This run uses the ASAP7 PDK with modified .lib files. The gates' delay, capacitance and power values were changed, so the results differ from those of the original ASAP7. The other PDK files (.lef, .gds, wire RC) are unchanged.

$ cat config.mk
export PLATFORM = asap7
export DESIGN_NAME = pipe_control_unit_flat
export DESIGN_NICKNAME = d
export VERILOG_FILES = /design/src/rtl/pipe_control_unit_pkg.sv /design/src/rtl/pipe_control_unit_if.sv /design/src/rtl/pipe_control_unit_ctrl_decode.sv /design/src/rtl/pipe_control_unit.sv /design/src/flat_wrapper.sv
export SDC_FILE = /design/constraint.sdc
export NUM_CORES = 1
export LEC_CHECK = 0
export BUFFER_PORTS_ARGS = -buffer_cell BUFx4_ASAP7_75t_R
export CORE_ASPECT_RATIO = 0.8
export CORE_MARGIN = 1.2
export CORE_UTILIZATION = 27
export CORNER = TC
export DETAILED_ROUTE_END_ITERATION = 8
export HOLD_SLACK_MARGIN = 12.0
export PLACE_DENSITY = 0.56
export SETUP_SLACK_MARGIN = 20.0
export SLEW_MARGIN = 20
export SYNTH_ARGS = -nofsm -noshare
export SYNTH_HDL_FRONTEND = slang
export SYNTH_SLANG_ARGS = --single-unit
export TC_NLDM_LIB_FILES = /design/modified/asap7sc7p5t_AO_RVT_TT_nldm_211120.lib /design/modified/asap7sc7p5t_INVBUF_RVT_TT_nldm_220122.lib /design/modified/asap7sc7p5t_OA_RVT_TT_nldm_211120.lib /design/modified/asap7sc7p5t_SIMPLE_RVT_TT_nldm_211120.lib /design/modified/asap7sc7p5t_SEQ_RVT_TT_nldm_220123.lib
$ cat constraint.sdc
# times in ps, capacitances in fF
create_clock -name clk -period 140 [get_ports clk]
set_input_delay 14 -clock clk [delete_from_list [all_inputs] [get_ports clk]]
set_output_delay 14 -clock clk [all_outputs]
set_load 1 [all_outputs]
$ cat src/rtl/pipe_control_unit_pkg.sv
// pipe_control_unit_pkg: opcode, control-field and FSM encodings shared by the decode-stage control unit.
package pipe_control_unit_pkg;

    // RISC-V major opcodes, inst[6:2]
    localparam logic [4:0] OPC_LOAD     = 5'b00000;
    localparam logic [4:0] OPC_MISC_MEM = 5'b00011;
    localparam logic [4:0] OPC_OP_IMM   = 5'b00100;
    localparam logic [4:0] OPC_AUIPC    = 5'b00101;
    localparam logic [4:0] OPC_STORE    = 5'b01000;
    localparam logic [4:0] OPC_OP       = 5'b01100;
    localparam logic [4:0] OPC_LUI      = 5'b01101;
    localparam logic [4:0] OPC_BRANCH   = 5'b11000;
    localparam logic [4:0] OPC_JALR     = 5'b11001;
    localparam logic [4:0] OPC_JAL      = 5'b11011;
    localparam logic [4:0] OPC_SYSTEM   = 5'b11100;

    // instruction bits that split an opcode group
    localparam int MUL_BIT    = 25;
    localparam int EBREAK_BIT = 21;

    localparam logic [3:0] ALU_R      = 4'b0000;
    localparam logic [3:0] ALU_I      = 4'b0001;
    localparam logic [3:0] ALU_BRANCH = 4'b0010;
    localparam logic [3:0] ALU_LOAD   = 4'b0011;
    localparam logic [3:0] ALU_STORE  = 4'b0100;
    localparam logic [3:0] ALU_JALR   = 4'b0101;
    localparam logic [3:0] ALU_JAL    = 4'b0110;
    localparam logic [3:0] ALU_AUIPC  = 4'b0111;
    localparam logic [3:0] ALU_LUI    = 4'b1000;
    localparam logic [3:0] ALU_MUL    = 4'b1001;

    localparam logic [1:0] RD_0 = 2'b00;
    localparam logic [1:0] RD_1 = 2'b01;
    localparam logic [1:0] RD_2 = 2'b10;

    localparam logic [1:0] BR_NONE = 2'b00;
    localparam logic [1:0] BR_COND = 2'b01;
    localparam logic [1:0] BR_JAL  = 2'b10;
    localparam logic [1:0] BR_JALR = 2'b11;

    // {mem_read, mem_write, reg_write, alu_src, mem_to_reg}
    localparam logic [4:0] FL_NONE  = 5'b00000;
    localparam logic [4:0] FL_LOAD  = 5'b10111;
    localparam logic [4:0] FL_STORE = 5'b01010;
    localparam logic [4:0] FL_IMM   = 5'b00110;
    localparam logic [4:0] FL_REG   = 5'b00100;

    localparam logic [1:0] ST_RUN  = 2'd0;
    localparam logic [1:0] ST_HALT = 2'd1;
    localparam logic [1:0] ST_RSTP = 2'd2;

    typedef struct packed {
        logic [3:0] alu_op;
        logic [1:0] reg_data;
        logic [1:0] branch;
        logic       mem_read;
        logic       mem_write;
        logic       reg_write;
        logic       alu_src;
        logic       mem_to_reg;
    } ctrl_t;

    function automatic ctrl_t mk_ctrl(logic [3:0] alu, logic [1:0] rd, logic [1:0] br, logic [4:0] fl);
        return {alu, rd, br, fl};
    endfunction

endpackage

$ cat src/rtl/pipe_control_unit_if.sv
// pipe_control_unit_if: fetch-side inputs and registered control outputs of the decode-stage control unit.
// slave = control unit side, master = driver/observer side.
interface pipe_control_unit_if;
    logic [31:0] inst;
    logic        in_valid;
    logic        stall;
    logic        flush;
    logic        resume;
    logic        out_valid;
    logic [3:0]  AluOp;
    logic        MemRead;
    logic        MemWrite;
    logic        RegWrite;
    logic        ALUSrc;
    logic        MemToReg;
    logic [1:0]  RegData;
    logic [1:0]  Branch;
    logic        pc_rst;
    logic        pc_halt;
    logic        illegal;

    modport slave (
        input  inst, in_valid, stall, flush, resume,
        output out_valid, AluOp, MemRead, MemWrite, RegWrite, ALUSrc, MemToReg,
               RegData, Branch, pc_rst, pc_halt, illegal
    );

    modport master (
        output inst, in_valid, stall, flush, resume,
        input  out_valid, AluOp, MemRead, MemWrite, RegWrite, ALUSrc, MemToReg,
               RegData, Branch, pc_rst, pc_halt, illegal
    );
endinterface

$ cat src/rtl/pipe_control_unit_ctrl_decode.sv
// ctrl_decode: combinational opcode decode into a control bundle plus ecall/fence/illegal flags.
// Ports: inst (32-bit instruction) in; ctrl bundle, is_ecall, is_fence, is_illegal out.
module ctrl_decode
    import pipe_control_unit_pkg::*;
#(
    parameter bit M_EXT = 1'b1
) (
    input  logic [31:0] inst,
    output ctrl_t       ctrl,
    output logic        is_ecall,
    output logic        is_fence,
    output logic        is_illegal
);
    logic [4:0] op;
    logic       unused_bits;

    assign op          = inst[6:2];
    assign unused_bits = ^{inst[31:26], inst[24:22], inst[20:7], inst[1:0]};

    // SYSTEM and FENCE fall through with an all-zero bundle
    always_comb begin
        ctrl       = '0;
        is_ecall   = 1'b0;
        is_fence   = 1'b0;
        is_illegal = 1'b0;
        case (op)
            OPC_BRANCH:   ctrl = mk_ctrl(ALU_BRANCH, RD_1, BR_COND, FL_NONE);
            OPC_LOAD:     ctrl = mk_ctrl(ALU_LOAD, RD_2, BR_NONE, FL_LOAD);
            OPC_STORE:    ctrl = mk_ctrl(ALU_STORE, RD_1, BR_NONE, FL_STORE);
            OPC_JALR:     ctrl = mk_ctrl(ALU_JALR, RD_0, BR_JALR, FL_IMM);
            OPC_JAL:      ctrl = mk_ctrl(ALU_JAL, RD_0, BR_JAL, FL_IMM);
            OPC_OP_IMM:   ctrl = mk_ctrl(ALU_I, RD_2, BR_NONE, FL_IMM);
            OPC_AUIPC:    ctrl = mk_ctrl(ALU_AUIPC, RD_1, BR_NONE, FL_IMM);
            OPC_LUI:      ctrl = mk_ctrl(ALU_LUI, RD_2, BR_NONE, FL_IMM);
            OPC_OP: begin
                if (!inst[MUL_BIT])
                    ctrl = mk_ctrl(ALU_R, RD_2, BR_NONE, FL_REG);
                else if (M_EXT)
                    ctrl = mk_ctrl(ALU_MUL, RD_2, BR_NONE, FL_REG);
                else
                    is_illegal = 1'b1;
            end
            OPC_SYSTEM:   is_ecall = !inst[EBREAK_BIT];
            OPC_MISC_MEM: is_fence = 1'b1;
            default:      is_illegal = 1'b1;
        endcase
    end
endmodule

$ cat src/rtl/pipe_control_unit.sv
// pipe_control_unit: decode-stage control register with RUN/HALT/RSTP sequencing for ecall, fence and illegal ops.
// Ports: clk rising-edge clock; rst asynchronous active-low reset;
//        bus (slave): inst/in_valid/stall/flush/resume in, registered control bundle,
//        out_valid, pc_rst, pc_halt and one-cycle illegal out.
module pipe_control_unit
    import pipe_control_unit_pkg::*;
#(
    parameter bit          M_EXT            = 1'b1,
    parameter bit          HALT_RESUME      = 1'b1,
    parameter int unsigned FENCE_RST_CYCLES = 1,
    parameter bit          ILLEGAL_HALT     = 1'b0
) (
    input logic                 clk,
    input logic                 rst,
    pipe_control_unit_if.slave  bus
);
    localparam logic [3:0] CNT_INIT = 4'(FENCE_RST_CYCLES - 1);

    ctrl_t      dec, ctrl_q;
    logic       is_ecall, is_fence, is_illegal;
    logic [1:0] state, state_nx;
    logic [3:0] cnt;
    logic       accept, out_valid_q, pc_rst_q, pc_halt_q, illegal_q;

    ctrl_decode #(.M_EXT(M_EXT)) u_decode (
        .inst       (bus.inst),
        .ctrl       (dec),
        .is_ecall   (is_ecall),
        .is_fence   (is_fence),
        .is_illegal (is_illegal)
    );

    assign accept = bus.in_valid && !bus.stall && !bus.flush && state == ST_RUN;

    always_comb begin
        state_nx = ST_RUN;
        if (state == ST_RUN)
            state_nx = !accept ? ST_RUN :
                       (is_ecall || (is_illegal && ILLEGAL_HALT)) ? ST_HALT :
                       is_fence ? ST_RSTP : ST_RUN;
        else if (state == ST_HALT)
            state_nx = (bus.resume && HALT_RESUME) ? ST_RUN : ST_HALT;
        else if (state == ST_RSTP)
            state_nx = (cnt == '0) ? ST_RUN : ST_RSTP;
    end

    // pc_rst/pc_halt follow the next state so they rise in the cycle right after the trigger
    always_ff @(posedge clk or negedge rst) begin
        if (!rst) begin
            state       <= ST_RUN;
            cnt         <= '0;
            ctrl_q      <= '0;
            out_valid_q <= 1'b0;
            pc_rst_q    <= 1'b0;
            pc_halt_q   <= 1'b0;
            illegal_q   <= 1'b0;
        end else begin
            state     <= state_nx;
            cnt       <= (accept && is_fence) ? CNT_INIT :
                         (state == ST_RSTP && cnt != '0) ? cnt - 4'd1 : cnt;
            pc_rst_q  <= state_nx == ST_RSTP;
            pc_halt_q <= state_nx == ST_HALT;
            illegal_q <= accept && is_illegal;
            if (bus.flush || state != ST_RUN) begin
                ctrl_q      <= '0;
                out_valid_q <= 1'b0;
            end else if (!bus.stall) begin
                ctrl_q      <= accept ? dec : '0;
                out_valid_q <= accept && !is_illegal;
            end
        end
    end

    assign bus.out_valid = out_valid_q;
    assign bus.AluOp     = ctrl_q.alu_op;
    assign bus.MemRead   = ctrl_q.mem_read;
    assign bus.MemWrite  = ctrl_q.mem_write;
    assign bus.RegWrite  = ctrl_q.reg_write;
    assign bus.ALUSrc    = ctrl_q.alu_src;
    assign bus.MemToReg  = ctrl_q.mem_to_reg;
    assign bus.RegData   = ctrl_q.reg_data;
    assign bus.Branch    = ctrl_q.branch;
    assign bus.pc_rst    = pc_rst_q;
    assign bus.pc_halt   = pc_halt_q;
    assign bus.illegal   = illegal_q;
endmodule

$ cat src/flat_wrapper.sv
// flat-port wrapper written by rule: the top's interface ports become plain ports
module pipe_control_unit_flat import pipe_control_unit_pkg::*;
#(
    parameter bit          M_EXT            = 1'b1,
    parameter bit          HALT_RESUME      = 1'b1,
    parameter int unsigned FENCE_RST_CYCLES = 1,
    parameter bit          ILLEGAL_HALT     = 1'b0
)
  (clk, rst, bus_inst, bus_in_valid, bus_stall, bus_flush, bus_resume, bus_out_valid, bus_AluOp, bus_MemRead, bus_MemWrite, bus_RegWrite, bus_ALUSrc, bus_MemToReg, bus_RegData, bus_Branch, bus_pc_rst, bus_pc_halt, bus_illegal);
  pipe_control_unit_if bus_i ();
  input logic clk;
  input logic rst;
  input wire logic [$bits(bus_i.inst)-1:0] bus_inst;
  input wire logic [$bits(bus_i.in_valid)-1:0] bus_in_valid;
  input wire logic [$bits(bus_i.stall)-1:0] bus_stall;
  input wire logic [$bits(bus_i.flush)-1:0] bus_flush;
  input wire logic [$bits(bus_i.resume)-1:0] bus_resume;
  output wire logic [$bits(bus_i.out_valid)-1:0] bus_out_valid;
  output wire logic [$bits(bus_i.AluOp)-1:0] bus_AluOp;
  output wire logic [$bits(bus_i.MemRead)-1:0] bus_MemRead;
  output wire logic [$bits(bus_i.MemWrite)-1:0] bus_MemWrite;
  output wire logic [$bits(bus_i.RegWrite)-1:0] bus_RegWrite;
  output wire logic [$bits(bus_i.ALUSrc)-1:0] bus_ALUSrc;
  output wire logic [$bits(bus_i.MemToReg)-1:0] bus_MemToReg;
  output wire logic [$bits(bus_i.RegData)-1:0] bus_RegData;
  output wire logic [$bits(bus_i.Branch)-1:0] bus_Branch;
  output wire logic [$bits(bus_i.pc_rst)-1:0] bus_pc_rst;
  output wire logic [$bits(bus_i.pc_halt)-1:0] bus_pc_halt;
  output wire logic [$bits(bus_i.illegal)-1:0] bus_illegal;
  assign bus_i.inst = bus_inst;
  assign bus_i.in_valid = bus_in_valid;
  assign bus_i.stall = bus_stall;
  assign bus_i.flush = bus_flush;
  assign bus_i.resume = bus_resume;
  assign bus_out_valid = bus_i.out_valid;
  assign bus_AluOp = bus_i.AluOp;
  assign bus_MemRead = bus_i.MemRead;
  assign bus_MemWrite = bus_i.MemWrite;
  assign bus_RegWrite = bus_i.RegWrite;
  assign bus_ALUSrc = bus_i.ALUSrc;
  assign bus_MemToReg = bus_i.MemToReg;
  assign bus_RegData = bus_i.RegData;
  assign bus_Branch = bus_i.Branch;
  assign bus_pc_rst = bus_i.pc_rst;
  assign bus_pc_halt = bus_i.pc_halt;
  assign bus_illegal = bus_i.illegal;
  pipe_control_unit #(.M_EXT(M_EXT), .HALT_RESUME(HALT_RESUME), .FENCE_RST_CYCLES(FENCE_RST_CYCLES), .ILLEGAL_HALT(ILLEGAL_HALT)) u_core (.clk(clk), .rst(rst), .bus(bus_i));
endmodule
$ cat asap7_excerpts/config.mk
# From asap7/config.mk (excerpt)
# A value set with ?= is a default, which the design's own settings replace.
export DONT_USE_CELLS          = *x1p*_ASAP7* *xp*_ASAP7*
export DONT_USE_CELLS          += SDF* ICG*
export IO_PLACER_H             ?= M4
export IO_PLACER_V             ?= M5
export MIN_ROUTING_LAYER       ?= M2
export MIN_CLK_ROUTING_LAYER   ?= M4
export MAX_ROUTING_LAYER       ?= M7
$ cat asap7_excerpts/tech.lef
# From asap7/lef/asap7_tech_1x_201209.lef (excerpt)
LAYER M1
  TYPE ROUTING ;
  DIRECTION VERTICAL ;
  PITCH 0.036 ;
  WIDTH 0.018 ;
END M1
LAYER M2
  TYPE ROUTING ;
  DIRECTION HORIZONTAL ;
  WIDTH 0.018 ;
  PITCH 0.045 0.036 ;
END M2
LAYER M3
  TYPE ROUTING ;
  DIRECTION VERTICAL ;
  PITCH 0.036 ;
  WIDTH 0.018 ;
END M3
LAYER M4
  TYPE ROUTING ;
  DIRECTION HORIZONTAL ;
  PITCH 0.048 ;
  WIDTH 0.024 ;
END M4
LAYER M5
  TYPE ROUTING ;
  DIRECTION VERTICAL ;
  PITCH 0.048 ;
  WIDTH 0.024 ;
END M5
LAYER M6
  TYPE ROUTING ;
  DIRECTION HORIZONTAL ;
  PITCH 0.064 ;
  WIDTH 0.032 ;
END M6
LAYER M7
  TYPE ROUTING ;
  DIRECTION VERTICAL ;
  PITCH 0.064 ;
  WIDTH 0.032 ;
  TYPE ROUTING ;
  DIRECTION VERTICAL ;
END M7
# From asap7/lef/asap7sc7p5t_28_R_1x_220121a.lef (excerpt)
SITE asap7sc7p5t
  CLASS CORE ;
  SIZE 0.054 BY 0.270 ;
END asap7sc7p5t
$ cat asap7_excerpts/setRC.tcl
# From asap7/setRC.tcl (excerpt)
# Resistance in kohm and capacitance in fF, per um of wire. Final timing uses extracted values instead.
set_layer_rc -layer M2 -resistance 4.62311E-02 -capacitance 1.84542E-01
set_layer_rc -layer M3 -resistance 3.63251E-02 -capacitance 1.53955E-01
set_layer_rc -layer M4 -resistance 2.03083E-02 -capacitance 1.89434E-01
set_layer_rc -layer M5 -resistance 1.93005E-02 -capacitance 1.71593E-01
set_layer_rc -layer M6 -resistance 1.18619E-02 -capacitance 1.76146E-01
set_layer_rc -layer M7 -resistance 1.25311E-02 -capacitance 1.47030E-01
set_wire_rc -signal -resistance 3.23151E-02 -capacitance 1.73323E-01
set_wire_rc -clock -resistance 5.13971E-02 -capacitance 1.44549E-01
$ cat asap7_excerpts/modified/cells.lib
/* Modified .lib (not the original ASAP7 values) */
/* An excerpt, not the whole library; the values are the modified ones that the flow read. Cells:
   for some kinds of gate, the type with the most instances after synthesis of the first run. It
   also covers part of the worst setup path after layout of the first run. Delay tables are given
   for some arcs of that path, cut to the rows and columns near its slews and loads. Of an arc's
   conditions, only those that set its delay on the path are kept. Further tables are examples, with
   their first few index points only. Units and nominal conditions, the same in each file, are given
   once. Everything else is left out. */
/* /design/modified/asap7sc7p5t_AO_RVT_TT_nldm_211120.lib (modified) */
library (asap7sc7p5t_AO_RVT_TT_nldm_211120) {
  delay_model : table_lookup;
  capacitive_load_unit (1,ff);
  leakage_power_unit : "1pW";
  time_unit : "1ps";
  voltage_unit : "1V";
  nom_voltage : 0.7;
  lu_table_template (delay_template_7x7_x1) {
    variable_1 : input_net_transition;
    variable_2 : total_output_net_capacitance;
  }
  power_lut_template (power_template_7x7_x1) {
    variable_1 : input_transition_time;
    variable_2 : total_output_net_capacitance;
  }
  cell (AO32x1_ASAP7_75t_R) {
    area : 0.11664;
    leakage_power () {
      value : 71.3688;
    }
    pin (Y) {
      direction : output;
      function : "(A1 * A2 * A3) + (B1 * B2)";
      timing () {
        related_pin : "A3";
        timing_sense : positive_unate;
        timing_type : combinational;
        when : "(A1 * A2 * B1 * !B2)";
        cell_rise (delay_template_7x7_x1) {
          index_1 ("10, 20, 40");
          index_2 ("0.72, 1.44");
          values ( \
            "12.0177, 13.8991", \
            "12.8992, 14.7769", \
            "14.3994, 16.2971" \
          );
        }
      }
      internal_power () {
        related_pin : "B2";
        when : "(!A1 * !A2 * !A3 * B1)";
        rise_power (power_template_7x7_x1) {
          index_1 ("5, 10, 20");
          index_2 ("0.72, 1.44");
          values ( \
            "0.132526, 0.137332", \
            "0.12927, 0.134021", \
            "0.124273, 0.127822" \
          );
        }
      }
    }
    pin (A1) {
      direction : input;
      capacitance : 0.532543;
    }
    pin (A2) {
      direction : input;
      capacitance : 0.441884;
    }
    pin (A3) {
      direction : input;
      capacitance : 0.493247;
    }
    pin (B1) {
      direction : input;
      capacitance : 0.469634;
    }
    pin (B2) {
      direction : input;
      capacitance : 0.425201;
    }
  }
}
/* /design/modified/asap7sc7p5t_INVBUF_RVT_TT_nldm_220122.lib (modified) */
library (asap7sc7p5t_INVBUF_RVT_TT_nldm_211120) {
  lu_table_template (delay_template_7x7_x1) {
    variable_1 : input_net_transition;
    variable_2 : total_output_net_capacitance;
  }
  power_lut_template (power_template_7x7_x1) {
    variable_1 : input_transition_time;
    variable_2 : total_output_net_capacitance;
  }
  cell (BUFx3_ASAP7_75t_R) {
    area : 0.08748;
    leakage_power () {
      value : 83.9008;
    }
    pin (Y) {
      direction : output;
      function : "A";
      timing () {
        related_pin : "A";
        timing_sense : positive_unate;
        timing_type : combinational;
        cell_rise (delay_template_7x7_x1) {
          index_1 ("20, 40, 80");
          index_2 ("1.44, 2.88");
          values ( \
            "17.9514, 20.0381", \
            "22.5518, 24.7007", \
            "28.7613, 31.0271" \
          );
        }
      }
    }
    pin (A) {
      direction : input;
      capacitance : 0.591815;
    }
  }
  cell (INVx1_ASAP7_75t_R) {
    area : 0.04374;
    leakage_power () {
      value : 25.5794;
    }
    pin (Y) {
      direction : output;
      function : "!A";
      timing () {
        related_pin : "A";
        timing_sense : negative_unate;
        timing_type : combinational;
        cell_rise (delay_template_7x7_x1) {
          index_1 ("5, 10");
          index_2 ("0.72, 1.44");
          values ( \
            "5.66386, 8.06982", \
            "7.13348, 9.52504" \
          );
        }
      }
      internal_power () {
        related_pin : "A";
        rise_power (power_template_7x7_x1) {
          index_1 ("5, 10");
          index_2 ("0.72, 1.44");
          values ( \
            "0.18358, 0.188383", \
            "0.175518, 0.180049" \
          );
        }
      }
    }
    pin (A) {
      direction : input;
      capacitance : 0.613729;
    }
  }
}
/* /design/modified/asap7sc7p5t_OA_RVT_TT_nldm_211120.lib (modified) */
library (asap7sc7p5t_OA_RVT_TT_nldm_211120) {
  lu_table_template (delay_template_7x7_x1) {
    variable_1 : input_net_transition;
    variable_2 : total_output_net_capacitance;
  }
  cell (OA211x2_ASAP7_75t_R) {
    area : 0.11664;
    leakage_power () {
      value : 87.1453;
    }
    pin (Y) {
      direction : output;
      function : "(A1 * B * C) + (A2 * B * C)";
      timing () {
        related_pin : "A1";
        timing_sense : positive_unate;
        timing_type : combinational;
        cell_rise (delay_template_7x7_x1) {
          index_1 ("5, 10, 20");
          index_2 ("1.44, 2.88");
          values ( \
            "15.6295, 18.1169", \
            "16.4666, 18.9571", \
            "18.3055, 20.7869" \
          );
        }
      }
    }
    pin (A1) {
      direction : input;
      capacitance : 0.483211;
    }
    pin (A2) {
      direction : input;
      capacitance : 0.511739;
    }
    pin (B) {
      direction : input;
      capacitance : 0.389874;
    }
    pin (C) {
      direction : input;
      capacitance : 0.400409;
    }
  }
}
/* /design/modified/asap7sc7p5t_SIMPLE_RVT_TT_nldm_211120.lib (modified) */
library (asap7sc7p5t_SIMPLE_RVT_TT_nldm_211120) {
  lu_table_template (delay_template_7x7_x1) {
    variable_1 : input_net_transition;
    variable_2 : total_output_net_capacitance;
  }
  cell (AND3x1_ASAP7_75t_R) {
    area : 0.08748;
    leakage_power () {
      value : 71.5396;
    }
    pin (Y) {
      direction : output;
      function : "(A * B * C)";
      timing () {
        related_pin : "C";
        timing_sense : positive_unate;
        timing_type : combinational;
        cell_rise (delay_template_7x7_x1) {
          index_1 ("20, 40, 80");
          index_2 ("1.44, 2.88, 5.76");
          values ( \
            "19.6471, 23.9011, 31.6944", \
            "21.6228, 25.9407, 33.7717", \
            "24.6091, 29.0073, 36.9979" \
          );
        }
      }
    }
    pin (A) {
      direction : input;
      capacitance : 0.57796;
    }
    pin (B) {
      direction : input;
      capacitance : 0.541955;
    }
    pin (C) {
      direction : input;
      capacitance : 0.541244;
    }
  }
  cell (AND5x1_ASAP7_75t_R) {
    area : 0.11664;
    pin (Y) {
      direction : output;
      function : "(A * B * C * D * E)";
      timing () {
        related_pin : "A";
        timing_sense : positive_unate;
        timing_type : combinational;
        cell_rise (delay_template_7x7_x1) {
          index_1 ("5, 10, 20");
          index_2 ("5.76, 11.52");
          values ( \
            "36.3422, 51.8735", \
            "37.0748, 52.5968", \
            "38.5979, 54.1418" \
          );
        }
      }
    }
    pin (A) {
      direction : input;
      capacitance : 0.505145;
    }
    pin (B) {
      direction : input;
      capacitance : 0.458309;
    }
    pin (C) {
      direction : input;
      capacitance : 0.457399;
    }
    pin (D) {
      direction : input;
      capacitance : 0.45881;
    }
    pin (E) {
      direction : input;
      capacitance : 0.494924;
    }
  }
  cell (NAND3x1_ASAP7_75t_R) {
    area : 0.16038;
    leakage_power () {
      value : 52.6437;
    }
    pin (Y) {
      direction : output;
      function : "(!A) + (!B) + (!C)";
      timing () {
        related_pin : "A";
        timing_sense : negative_unate;
        timing_type : combinational;
        cell_rise (delay_template_7x7_x1) {
          index_1 ("5, 10");
          index_2 ("0.72, 1.44");
          values ( \
            "9.03928, 12.0082", \
            "10.5632, 13.5491" \
          );
        }
      }
    }
    pin (A) {
      direction : input;
      capacitance : 1.31945;
    }
    pin (B) {
      direction : input;
      capacitance : 1.28554;
    }
    pin (C) {
      direction : input;
      capacitance : 1.23216;
    }
  }
  cell (NOR2x1_ASAP7_75t_R) {
    area : 0.08748;
    leakage_power () {
      value : 36.1076;
    }
    pin (Y) {
      direction : output;
      function : "(!A * !B)";
      timing () {
        related_pin : "A";
        timing_sense : negative_unate;
        timing_type : combinational;
        cell_rise (delay_template_7x7_x1) {
          index_1 ("5, 10");
          index_2 ("0.72, 1.44, 2.88");
          values ( \
            "6.2674, 8.16202, 11.8945", \
            "7.28277, 9.19235, 12.9442" \
          );
        }
      }
    }
    pin (A) {
      direction : input;
      capacitance : 1.17159;
    }
    pin (B) {
      direction : input;
      capacitance : 1.1901;
    }
  }
  cell (OR3x2_ASAP7_75t_R) {
    area : 0.10206;
    leakage_power () {
      value : 92.4583;
    }
    pin (Y) {
      direction : output;
      function : "(A) + (B) + (C)";
      timing () {
        related_pin : "A";
        timing_sense : positive_unate;
        timing_type : combinational;
        cell_rise (delay_template_7x7_x1) {
          index_1 ("5, 10");
          index_2 ("1.44, 2.88");
          values ( \
            "10.1251, 12.2679", \
            "11.2896, 13.428" \
          );
        }
      }
    }
    pin (A) {
      direction : input;
      capacitance : 0.532314;
    }
    pin (B) {
      direction : input;
      capacitance : 0.496001;
    }
    pin (C) {
      direction : input;
      capacitance : 0.522423;
    }
  }
  cell (TIEHIx1_ASAP7_75t_R) {
    area : 0.04374;
    leakage_power () {
      value : 0.350733;
    }
    pin (H) {
      direction : output;
      function : "1";
    }
  }
  cell (XNOR2x2_ASAP7_75t_R) {
    area : 0.16038;
    leakage_power () {
      value : 125.365;
    }
    pin (Y) {
      direction : output;
      function : "(A * B) + (!A * !B)";
      timing () {
        related_pin : "A";
        timing_sense : positive_unate;
        timing_type : combinational;
        when : "B";
        cell_rise (delay_template_7x7_x1) {
          index_1 ("5, 10, 20");
          index_2 ("1.44, 2.88, 5.76");
          values ( \
            "13.183, 15.4078, 19.2286", \
            "13.8781, 16.1026, 19.9241", \
            "15.2315, 17.4487, 21.2559" \
          );
        }
      }
    }
    pin (A) {
      direction : input;
      capacitance : 0.758671;
    }
    pin (B) {
      direction : input;
      capacitance : 0.733471;
    }
  }
}
/* /design/modified/asap7sc7p5t_SEQ_RVT_TT_nldm_220123.lib (modified) */
library (asap7sc7p5t_SEQ_RVT_TT_nldm_220123) {
  lu_table_template (delay_template_7x7) {
    variable_1 : input_net_transition;
    variable_2 : total_output_net_capacitance;
  }
  power_lut_template (passive_power_template_7x1) {
    variable_1 : input_transition_time;
  }
  cell (DFFASRHQNx1_ASAP7_75t_R) {
    area : 0.37908;
    leakage_power () {
      value : 115.422;
    }
    pin (QN) {
      direction : output;
      function : "IQN";
      timing () {
        related_pin : "CLK";
        timing_sense : non_unate;
        timing_type : rising_edge;
        cell_rise (delay_template_7x7) {
          index_1 ("20, 40");
          index_2 ("1.44, 2.88");
          values ( \
            "47.4076, 53.9723", \
            "51.6913, 58.2644" \
          );
        }
      }
    }
    pin (CLK) {
      direction : input;
      capacitance : 0.462899;
      internal_power () {
        when : "(!D * !RESETN * !SETN * !QN)";
        rise_power (passive_power_template_7x1) {
          index_1 ("5, 10");
          values ( \
            "0.299056, 0.295801" \
          );
        }
      }
    }
    pin (D) {
      direction : input;
      capacitance : 0.561679;
    }
    pin (RESETN) {
      direction : input;
      capacitance : 0.73979;
    }
    pin (SETN) {
      direction : input;
      capacitance : 1.07945;
    }
    ff (IQN,IQNN) {
      clear : "!SETN";
      clocked_on : "CLK";
      next_state : "!D";
      preset : "!RESETN";
    }
  }
}
(results with the modified .lib)
Cells and area after synthesis of the first run, for the excerpt's cell types

Cells by type:

| cell             | count | area (µm²) |
|---|---|---|
| INVx1            | 23    | 1.006 |
| DFFASRHQNx1      | 20    | 7.582 |
| AND3x1           | 8     | 0.700 |
| AO32x1           | 7     | 0.816 |
| BUFx3            | 6     | 0.525 |
| OA211x2          | 5     | 0.583 |
| AND5x1           | 4     | 0.467 |
| NOR2x1           | 4     | 0.350 |
| NAND3x1          | 2     | 0.321 |
| OR3x2            | 2     | 0.204 |
| XNOR2x2          | 1     | 0.160 |
| TIEHIx1          | 1     | 0.044 |
| other types (19) | 44    | 4.491 |
| total            | 127   | 17.248 |

Worst setup path after layout of the first run, arc by arc

Extracted parasitics: loads include the wires, and delays are computed at the effective capacitance, not at the whole load.

Path kind: register to register
Launch clock arrival: 41.6 ps

Arcs:

| cell        | pins      | edges        | wire delay to the input (ps) | slew at the input (ps) | load (fF) | cell delay (ps) | output arrival (ps) |
|---|---|---|---|---|---|---|---|
| DFFASRHQNx1 | CLK -> QN | rise -> rise | 0.0                          | 33.9                   | 1.95      | 52.6            | 94.2 |
| BUFx3       | A -> Y    | rise -> rise | 0.1                          | 24.2                   | 1.33      | 18.7            | 113.1 |
| AND5x1      | A -> Y    | rise -> rise | 0.2                          | 7.8                    | 5.96      | 36.9            | 150.1 |
| AND3x1      | C -> Y    | rise -> rise | 1.0                          | 41.7                   | 1.88      | 23.0            | 174.2 |
| AO32x1      | A3 -> Y   | rise -> rise | 0.2                          | 15.5                   | 0.79      | 12.6            | 187.0 |

Data arrival time: 187.0 ps
Data required time: 168.8 ps
Path slack: -18.2 ps

(results with the modified .lib)
==> summary.txt, run 1 <==
Run status
  – Outcome: finished with violations
  – Violated checks: negative setup slack

Clock network
  – CTS Sinks: 20
  – H-Tree Depth: 1
  – Clock Latency Late Sink: 42 ps
  – Clk root buf: BUFx2
  – Num CTS Buffers: 3
  – CTS clk-pin slew, worst paths: 34 ps
  – CTS Buffer Depth: 2
  – CTS tree: done

Yosys
  – Post-synthesis cell type count: 31
  – Warning count from the yosys run: 1
  – Seq/Total Area, Yosys: 0.440
  – Yosys reg bits: 20
  – Mapped Avg Cell Area: 0.136 um2
  – Synthesized area: 17.2 um2
  – Syn Inst Count: 127

Setup path
  – WS Path Type: reg -> reg
  – CP Data Required Time: 169 ps
  – CP delay by family, top: simple AND/OR/NAND/NOR gates
  – Type of origin of the critical path: flip-flop
  – Crit. End Element: flip-flop
  – Crit path cell chain: BUFx3 -> AND5x1 -> AND3x1 -> AO32x1
  – Slowest-stage cell, CP: DFFASRHQNx1
  – CP max FO: 8
  – Buffers and inverters on the worst path: 1
  – CP max stage delay: 53 ps
  – FF-to-FF setup slack: -18 ps
  – Critical path arrival: 187 ps

Power and ir drop
  – Max IR drop VDD: 0.00307 V
  – Lkg Pwr: 12.6 nW
  – PwrDens: 10700 nW/um2

Timing
  – Slew headroom: 0.753
  – Slew @ Worst Pin: 79.0 ps
  – Worst hold slack: 13.9 ps
  – Period utilization: 1.13
  – Fin worst setup slack: -18.2 ps
  – Clock skew: 3.98 ps
  – Setup violations, final: 20
  – RSZ-0062 raised after global routing: yes
  – Post-route minimum period: 158 ps
  – Slew Limit Fails: 0
  – Final Hold Fails: 0
  – F_max: 6.32 GHz

Global route
  – GRT Total Usage: 0.0487
  – First-pass GRT wire length: 668 um
  – Grt ovf: 0
  – Vias in the first global route: 1432
  – Maximum number of pins on one net before global-route repair: 21

Layout
  – Fraction of layout cells with a size suffix above 1: 0.516
  – Area taken by multi-input logic gates: 7.87 um2
  – Finished Layout Cells: 271
  – Area Overhead vs Synth: 56.5%
  – Antenna diode count: 0
  – Storage cell area: 7.58 um2
  – Fillers: 319
  – Nets: 260

Placed design
  – DP HPWL: 307 um
  – Pre-CTS setup slack: -10.6 ps
  – Placed insts: 229
  – I/O Buffers: 29
  – Gpl congestion: 0.551

Route
  – Starting DRC count in detailed routing: 68
  – Post-DRT Antenna Nets: 0
  – DRT Wirelength: 420 um
  – DR vias/cell: 5.63
  – Drt pass-1 iters: 4
  – DRC: 0
  – DR vias: 1525
  – WL/cell: 1.55 um

Hold path
  – Hold WC Path Type: in -> reg

Flow run
  – Max Cap Violations: 0

Die
  – Initial core utilization: 0.289
  – Die H: 9.55 um
  – Die width: 11.3 um
  – Core area: 59.8 um2
  – Die area: 108 um2
  – # IOs: 55
  – FP Rows: 25
power breakdown:
group           total, W  switching (W)  internal (W)
registers       0.000108    0.000000742      0.000107
clock network  0.0000991      0.0000557     0.0000434
logic          0.0000829      0.0000362     0.0000467
cell families (layout without fill, tap and decap cells):
group	Yosys count	in the layout	share of synthesized area
xor+xnor	1	1	0.00930
compound gates	32	32	0.212
buf+inv	36	110	0.117
flops	20	20	0.440
other cells	1	20	0.00254
simple gates	37	38	0.220
metal layers:
| layer | share of wire | wire, um | global-route usage | up-vias |
|---|---|---|---|---|
| M7 | 0 | 0 | 0 | - |
| M6 | 0 | 0 | 0 | 0 |
| M5 | 0.045 | 19 | 0.0202 | 0 |
| M4 | 0.060 | 25 | 0.0110 | 22 |
| M3 | 0.48 | 203 | 0.0959 | 80 |
| M2 | 0.41 | 172 | 0.110 | 811 |
| M1 | - | - | - | 612 |
per-stage QoR:
step	total power (W)	TNS [ps]	utilization	cell area, um2
5_1_grt	0.000300	-310	0.451	27.0
3_5_place_dp	0.000178	-99.8	0.385	23.0
3_3_place_gp	0.000178	-90.3	0.385	23.0
2_1_floorplan	0.000154	-73.4	-	18.4
4_1_cts	0.000289	-222	0.444	26.5
6_report	0.000290	-252	0.451	27.0
path summary, 6_finish.rpt:
| path | endpoint | startpoint | cells past startpoint |
|---|---|---|---|
| worst min register to register | u_core.bus.AluOp[0] | u_core.bus.AluOp[0] | 2 |
| worst min-delay path | u_core.bus.illegal | bus_inst[2] | 4 |
| worst max register to register | u_core.bus.MemRead | u_core.bus.pc_rst | 4 |
| worst max-delay path | u_core.bus.MemRead | u_core.bus.pc_rst | 4 |
| max in group asynchronous | u_core.bus.RegData[0] | rst | 3 |
| min in group asynchronous | u_core.cnt[0] | rst | 3 |
worst register-to-register path: cells and delay by family, from the launching register on:
kind                   cells  stage delay, ps
and+or+nand+nor            2              61
DFF                        1              53
buffers and inverters      1              19
AOI/OAI and AO/OA          1              13
Yosys cell counts:
cell	n	area, um2
AND2x2	5	0.437
AND2x4	1	0.146
AND3x1	8	0.700
AND3x2	2	0.204
AND4x1	2	0.204
AND4x2	1	0.117
AND5x1	4	0.467
AO21x1	7	0.612
AO221x1	3	0.437
AO22x1	2	0.262
AO32x1	7	0.816
AOI21x1	2	0.233
AOI221x1	1	0.204
BUFx2	3	0.219
BUFx3	6	0.525
DFFASRHQNx1	20	7.58
INVx1	23	1.01
INVx2	3	0.175
INVx4	1	0.0875
NAND2x1	1	0.0875
NAND2x2	1	0.146
NAND3x1	2	0.321
NOR2x1	4	0.350
OA211x2	5	0.583
OA21x2	5	0.510
OR3x1	2	0.175
OR3x2	2	0.204
OR4x2	1	0.117
OR5x1	1	0.117
TIEHIx1	1	0.0437
XNOR2x2	1	0.160
cells in the final DEF, fill, tap and decap left out, types with 2 or more instances in the layout:
| cell type | n |
|---|---|
| TIEHIx1 | 20 |
| BUFx2 | 22 |
| OA211x2 | 5 |
| AO22x1 | 2 |
| AND3x1 | 8 |
| NOR2x1 | 4 |
| AO221x1 | 3 |
| AO21x1 | 7 |
| BUFx4f | 13 |
| AO32x1 | 7 |
| AOI21x1 | 2 |
| AND2x2 | 3 |
| BUFx3 | 29 |
| AND5x1 | 4 |
| DFFASRHQNx1 | 20 |
| INVx2 | 5 |
| OA21x2 | 5 |
| AND2x4 | 4 |
| NAND3x1 | 2 |
| BUFx6f | 7 |
| BUFx4 | 12 |
| AND3x2 | 2 |
| AND4x1 | 2 |
| INVx1 | 21 |
| OR3x2 | 2 |
| OR3x1 | 2 |
what timing repair did:
item | in CTS | in global routing
gates resized for setup | 25 | 3
hold buffers | 19 | 0
endpoints found under the setup margin | 37 | 37
pin swaps | 6 | 3
endpoints found under the hold margin | 36 | 0
setup buffers | 14 | 4
gates cloned | 1 | 0
layout make-up:
cell class	instances	area share
Tie cell	20	0.0324
Sequential cell	20	0.281
Inverter	27	0.0481
Tap cell	50	0.0540
Timing Repair Buffer	79	0.280
Clock buffer	4	0.0124
Multi-Input combinational cell	71	0.292
sequential cells by signal, summed over array words and instances (netlist names), 2 cells and up:
signal and flops:
u_core.cnt 4, u_core.bus.RegData 2, u_core.bus.Branch 2, u_core.bus.AluOp 4
No activity file was read; power rests on OpenSTA's default activity.
==> inputs of run 2 (changes only) <==
clock period = 144 ps   (was 140 ps; I/O delays follow)
(results with the modified .lib)
==> summary.txt, run 2 (synthesis gave the netlist of run 1 again) <==
Run status
  – Outcome: finished with violations (unchanged)
  – Violated checks: negative setup slack (unchanged)

Clock network
  – CTS tree: done (unchanged)
  – Clk root buf: BUFx2 (unchanged)
  – CTS clk-pin slew, worst paths: 29 ps (was 34 ps)
  – CTS Buffer Depth: 2 (unchanged)
  – Num CTS Buffers: 3 (unchanged)
  – H-Tree Depth: 1 (unchanged)
  – CTS Sinks: 20 (unchanged)
  – Clock Latency Late Sink: 39 ps (was 42 ps)

Placed design
  – Pre-CTS setup slack: -5.84 ps (was -10.6 ps)
  – Placed cell area: 22.9 um2 (was 23.0 um2)
  – DP HPWL: 295 um (was 307 um)
  – I/O Buffers: 29 (unchanged)
  – Gpl congestion: 0.551 (about the same)

Power and ir drop
  – Seq pwr share: 0.408 (was 0.371)
  – P_sw: 0.0000820 W (was 0.0000927 W)
  – PwrDens: 9670 nW/um2 (was 10700 nW/um2)
  – Max IR drop VDD: 0.00277 V (was 0.00307 V)
  – Sw frac: 0.319 (was 0.320)
  – Power Internal: 0.000175 W (was 0.000197 W)
  – Lkg Pwr: 12.5 nW (was 12.6 nW)
  – Clk pwr share: 0.288 (was 0.342)
  – Comb power frac: 0.304 (was 0.286)

Layout
  – Commonest non-fill, non-tap cell in the layout: BUFx3 (unchanged)
  – Fraction of layout cells with a size suffix above 1: 0.514 (was 0.516)
  – Non-Filler Cell Area, Final: 26.6 um2 (was 27.0 um2)
  – Antenna diode count: 0 (unchanged)
  – Nets: 256 (was 260)
  – Final Core Density: 0.445 (was 0.451)
  – Commonest cells after routing, fill and taps aside: 28 x BUFx3, 20 x BUFx2, 20 x DFFASRHQNx1, 20 x TIEHIx1, 19 x INVx1 (was 29 x BUFx3, 22 x BUFx2, 21 x INVx1)
  – Fillers: 307 (was 319)
  – Area taken by multi-input logic gates: 7.73 um2 (was 7.87 um2)
  – Storage cell area: 7.58 um2 (unchanged)
  – Area Overhead vs Synth: 54.1% (was 56.5%)

Die
  – # IOs: 55 (unchanged)
  – FP Rows: 25 (unchanged)
  – Die width: 11.3 um (unchanged)
  – Initial core utilization: 0.289 (unchanged)
  – Core area: 59.8 um2 (unchanged)
  – Die H: 9.55 um (unchanged)
  – Die area: 108 um2 (unchanged)

Global route
  – Busiest grt layer: M2 (unchanged)
  – Vias in the first global route: 1405 (was 1432)
  – M2 Usage GRT: 0.111 (was 0.110)
  – M4 Use GR: 0.00949 (was 0.0110)
  – Grt ovf: 0 (unchanged)
  – First-pass GRT wire length: 644 um (was 668 um)
  – Maximum number of pins on one net before global-route repair: 21 (unchanged)
  – Global Route M3 Usage: 0.0821 (was 0.0959)
  – GRT Total Usage: 0.0458 (was 0.0487)

Route
  – DRC: 0 (unchanged)
  – Drt pass-1 iters: 3 (was 4)
  – Starting DRC count in detailed routing: 51 (was 68)
  – DRT Wirelength: 395 um (was 420 um)
  – Post-DRT Antenna Nets: 0 (unchanged)
  – DR vias: 1504 (was 1525)
  – WL/cell: 1.48 um (was 1.55 um)
  – DR vias/cell: 5.65 (was 5.63)

Timing
  – Post-route minimum period: 156 ps (was 158 ps)
  – Worst hold slack: 15.3 ps (was 13.9 ps)
  – Fin worst setup slack: -11.6 ps (was -18.2 ps)
  – F_max: 6.43 GHz (was 6.32 GHz)
  – Setup TNS Final: -131 ps (was -252 ps)
  – Slew Limit Fails: 0 (unchanged)
  – Setup violations, final: 18 (was 20)
  – RSZ-0062 raised after global routing: yes (unchanged)
  – Slew headroom: 0.735 (was 0.753)
  – Slew @ Worst Pin: 84.8 ps (was 79.0 ps)
  – Period utilization: 1.08 (was 1.13)
  – Clock skew: 2.96 ps (was 3.98 ps)
  – Final Hold Fails: 0 (unchanged)

Hold path
  – Hold WC Path Type: in -> async (was in -> reg)

Setup path
  – Crit. End Element: flip-flop (unchanged)
  – Type of origin of the critical path: flip-flop (unchanged)
  – Worst Setup SP: u_core.bus.pc_rst (unchanged)
  – WS Path Type: reg -> reg (unchanged)
  – Reg-to-Reg Start: u_core.bus.pc_rst (unchanged)
  – CP Data Required Time: 171 ps (was 169 ps)
  – CP max FO: 8 (unchanged)
  – Critical path arrival: 183 ps (was 187 ps)

Flow run
  – Max Cap Violations: 0 (unchanged)
==> run 2: layer usage <==
metal,share of wire,wire length [um]
M2,0.42,164
M3,0.45,178
M4,0.084,33
M5,0.048,19
M6,0,0
M7,0,0
==> run 2: power by group through the flow <==
stage | sequential (W) | combinational [W] | clock [W]
after floorplan | 0.000108 | 0.0000419 | 0
after global placement | 0.000108 | 0.0000638 | 0
after detailed placement | 0.000108 | 0.0000641 | 0
after CTS | 0.000105 | 0.0000766 | 0.0000755
after global routing | 0.000105 | 0.0000825 | 0.0000807
final | 0.000105 | 0.0000782 | 0.0000739
==> run 2: layout make-up <==
type                    count  area share
flip-flops and latches     20       0.285
well taps                  50      0.0549
clock buffers               3     0.00823
repair buffers             76       0.278
tie cells                  20      0.0329
inverters                  27      0.0499
multi-input cells          70       0.291
==> run 2: stage by stage <==
stage | cells | total power (W)
6_report | 266 | 0.000257
5_1_grt | 266 | 0.000268
4_1_cts | 261 | 0.000257
3_5_place_dp | 228 | 0.000172
3_3_place_gp | 228 | 0.000172
2_1_floorplan | 146 | 0.000150
==> run 2: path summary, 6_finish.rpt <==
path / endpoint / slack (ps) / cells after the start
max: u_core.bus.AluOp[2] / -12 / 4
min: u_core.bus.MemRead / 15 / 3
max reg2reg: u_core.bus.AluOp[2] / -12 / 4
min reg2reg: u_core.bus.Branch[0] / 46 / 2
max in group asynchronous: u_core.bus.out_valid / 102 / 3
min in group clk: u_core.state[0] / 19 / 5
==> run 2: repair_timing <==
item,in CTS,in global routing
pin swaps,6,3
endpoints found under the setup margin,37,37
hold buffers,17,0
setup buffers,13,5
hold endpoints to repair,35,0
resized for setup,23,7
==> run 2: worst max-delay path, cell delays in order, from the launching register on <==
cell         delay (ps)
DFFASRHQNx1          51
BUFx3                20
AND5x1               36
BUFx3                22
AO221x1              13
==> inputs of run 3 (changes only) <==
ABC_AREA = 1   (was default)
(results with the modified .lib)
==> summary.txt, run 3 <==
Run status
  – Outcome: finished with violations (unchanged)
  – Violated checks: negative setup slack (unchanged)

Clock network
  – CTS Buffer Depth: 2 (unchanged)
  – CTS clk-pin slew, worst paths: 35 ps (was 29 ps)
  – Num CTS Buffers: 3 (unchanged)
  – H-Tree Depth: 1 (unchanged)
  – Clock Latency Late Sink: 43 ps (was 39 ps)
  – CTS Sinks: 20 (unchanged)
  – Clk root buf: BUFx2 (unchanged)
  – CTS tree: done (unchanged)

Setup path
  – CP max stage delay: 54 ps (was 51 ps)
  – Crit. End Element: output port (was flip-flop)
  – Most common cell on crit path: BUFx6f (was BUFx3)
  – WS Path Type: reg -> out (was reg -> reg)
  – Crit path cell chain: INVx2 -> BUFx6f -> BUFx6f (was BUFx3 -> AND5x1 -> BUFx3 -> AO221x1)
  – CP Data Required Time: 130 ps (was 171 ps)
  – Slowest-stage cell, CP: DFFASRHQNx1 (unchanged)
  – Critical path arrival: 132 ps (was 183 ps)
  – Type of origin of the critical path: flip-flop (unchanged)
  – CP max FO: 2 (was 8)
  – R2R cell count: 4 (unchanged)

Die
  – Die area: 117 um2 (was 108 um2)
  – Die width: 11.8 um (was 11.3 um)
  – Initial core utilization: 0.281 (was 0.289)
  – # IOs: 55 (unchanged)
  – Core area: 68.1 um2 (was 59.8 um2)
  – Die H: 9.93 um (was 9.55 um)
  – FP Rows: 27 (was 25)

Timing
  – Post-route minimum period: 146 ps (was 156 ps)
  – Slew @ Worst Pin: 81.1 ps (was 84.8 ps)
  – F_max: 6.83 GHz (was 6.43 GHz)
  – RSZ-0062 raised after global routing: yes (unchanged)
  – Fin worst setup slack: -2.41 ps (was -11.6 ps)
  – Slew Limit Fails: 0 (unchanged)
  – Setup violations, final: 6 (was 18)
  – Final Hold Fails: 0 (unchanged)
  – Clock skew: 4.69 ps (was 2.96 ps)
  – Slew headroom: 0.746 (was 0.735)
  – Period utilization: 1.02 (was 1.08)
  – Setup TNS Final: -5.94 ps (was -131 ps)

Yosys
  – Cell with the most instances after synthesis: INVx1 (unchanged)
  – Mapped Avg Cell Area: 0.138 um2 (was 0.136 um2)
  – Top cell type by total area after synthesis: DFFASRHQNx1 (unchanged)
  – Top cell type's share of synthesized area: 0.396 (was 0.440)
  – Post-synthesis cell type count: 30 (was 31)
  – Syn Inst Count: 139 (was 127)
  – Area contributors post-synth: DFFASRHQNx1 40%, INVx1 5.5%, AO21x1 4.6%, AOI21x1 4.3%, NAND2x1 3.7% (was DFFASRHQNx1 44%, INVx1 5.8%, AO32x1 4.7%, AND3x1 4.1%, AO21x1 3.6%)
  – Synthesized area: 19.1 um2 (was 17.2 um2)
  – Warning count from the yosys run: 1 (unchanged)
  – Yosys reg bits: 20 (unchanged)
  – Seq/Total Area, Yosys: 0.396 (was 0.440)
  – Synth top cells by count: 24 x INVx1, 20 x DFFASRHQNx1, 10 x AO21x1 (was 23 x INVx1, 20 x DFFASRHQNx1, 8 x AND3x1)
  – Asr flop ratio synth: 1.00 (unchanged)
  – Main flop type after synthesis: DFFASRHQNx1 (unchanged)

Placed design
  – DP HPWL: 296 um (was 295 um)
  – Placed cell area: 23.8 um2 (was 22.9 um2)
  – Pre-CTS setup slack: 4.38 ps (was -5.84 ps)
  – Gpl congestion: 0.517 (was 0.551)
  – I/O Buffers: 29 (unchanged)

Route
  – DR vias/cell: 5.42 (was 5.65)
  – DR vias: 1538 (was 1504)
  – Post-DRT Antenna Nets: 0 (unchanged)
  – Starting DRC count in detailed routing: 37 (was 51)
  – DRC: 0 (unchanged)
  – Drt pass-1 iters: 2 (was 3)
  – WL/cell: 1.50 um (was 1.48 um)
  – DRT Wirelength: 427 um (was 395 um)

Power and ir drop
  – Max IR drop VDD: 0.00552 V (was 0.00277 V)
  – Lkg Pwr: 12.8 nW (was 12.5 nW)
  – PwrDens: 16700 nW/um2 (was 9670 nW/um2)

Global route
  – Maximum number of pins on one net before global-route repair: 21 (unchanged)
  – First-pass GRT wire length: 707 um (was 644 um)
  – Vias in the first global route: 1483 (was 1405)
  – Grt ovf: 0 (unchanged)
  – GRT Total Usage: 0.0466 (was 0.0458)

Layout
  – Area taken by multi-input logic gates: 9.93 um2 (was 7.73 um2)
  – Fraction of layout cells with a size suffix above 1: 0.483 (was 0.514)
  – Commonest non-fill, non-tap cell in the layout: BUFx3 (unchanged)
  – Non-Filler Cell Area, Final: 28.9 um2 (was 26.6 um2)
  – Storage cell area: 7.58 um2 (unchanged)
  – Area Overhead vs Synth: 51.2% (was 54.1%)
  – Nets: 269 (was 256)
  – Antenna diode count: 0 (unchanged)
  – Fillers: 362 (was 307)
  – Final Core Density: 0.425 (was 0.445)
  – Commonest cells after routing, fill and taps aside: 23 x BUFx3, 22 x INVx1, 21 x BUFx2 (was 28 x BUFx3, 20 x BUFx2, 20 x DFFASRHQNx1, 20 x TIEHIx1, 19 x INVx1)

Hold path
  – Hold WC Path Type: in -> async (unchanged)

Flow run
  – Max Cap Violations: 0 (unchanged)
run 3: changes by cell type after synthesis, moves of 4 or more:
cell	delta
BUFx6f	+4
BUFx3	-5
AOI22x1	+4
AOI21x1	+5
NAND2x1	+7
OA211x2	-5
OAI21x1	+5
AO32x1	-6
run 3: power breakdown:
group	switching [W]	internal, W	leakage (nW)	total [W]
Combinational	0.000107	0.000120	11.4	0.000227
Clock	0.0000565	0.0000310	0.122	0.0000875
Sequential	0.0000128	0.000156	1.19	0.000169
run 3: final timing paths:
path,to,start,slack (ps)
max,bus_pc_halt,u_core.state[0],-2
min,u_core.cnt[2],rst,13
max reg2reg,u_core.bus.AluOp[2],u_core.bus.pc_rst,-2
min reg2reg,u_core.cnt[2],u_core.cnt[2],43
max in group asynchronous,u_core.bus.AluOp[1],rst,108
min in group clk,u_core.bus.illegal,bus_inst[4],15
run 3: timing repair:
| action | CTS | global route |
|---|---|---|
| endpoints found under the hold margin | 35 | 1 |
| pin swaps | 11 | 8 |
| setup buffers | 19 | 5 |
| gates cloned | 2 | 0 |
| resized for setup | 30 | 4 |
| setup endpoints to repair | 37 | 37 |
| hold buffers | 17 | 1 |
run 3: cell families (layout without fill, tap and decap cells):
logic type      count (synthesis)  count (layout)  share of synthesized area
flops                          20              20                      0.396
simple gates                   41              43                      0.232
buf+inv                        38             108                      0.130
compound gates                 39              39                      0.240
other cells                     1              20                    0.00229
run 3: layout make-up:
cell class              count  area share
clock buffers               3     0.00756
clock inverters             1     0.00252
inverters                  30      0.0499
multi-input cells          82       0.343
flip-flops and latches     20       0.262
well taps                  54      0.0544
tie cells                  20      0.0302
repair buffers             74       0.250
run 3: critical path: cells and delay by family, from the launching register on:
| kind | cells | cell delay (ps) |
|---|---|---|
| flops | 1 | 54 |
| buf+inv | 3 | 37 |
run 3: per-layer routing:
metal  vias to the layer above  GRT usage  wire (um)
M1                         623          -          -
M5                           0     0.0135         17
M2                         837      0.111        187
M4                          17     0.0159         30
M3                          61     0.0874        191
M7                           -          0          0
M6                           0          0          0
run 3: per-stage QoR:
| step | total power [W] | std cells | hold slack (ps) |
|---|---|---|---|
| floorplan | 0.000312 | 158 | -1.89 |
| global placement | 0.000346 | 236 | 27.2 |
| detailed placement | 0.000346 | 236 | 27.3 |
| CTS | 0.000474 | 278 | 12.9 |
| global route | 0.000501 | 284 | 13.9 |
| finish | 0.000484 | 284 | 12.7 |
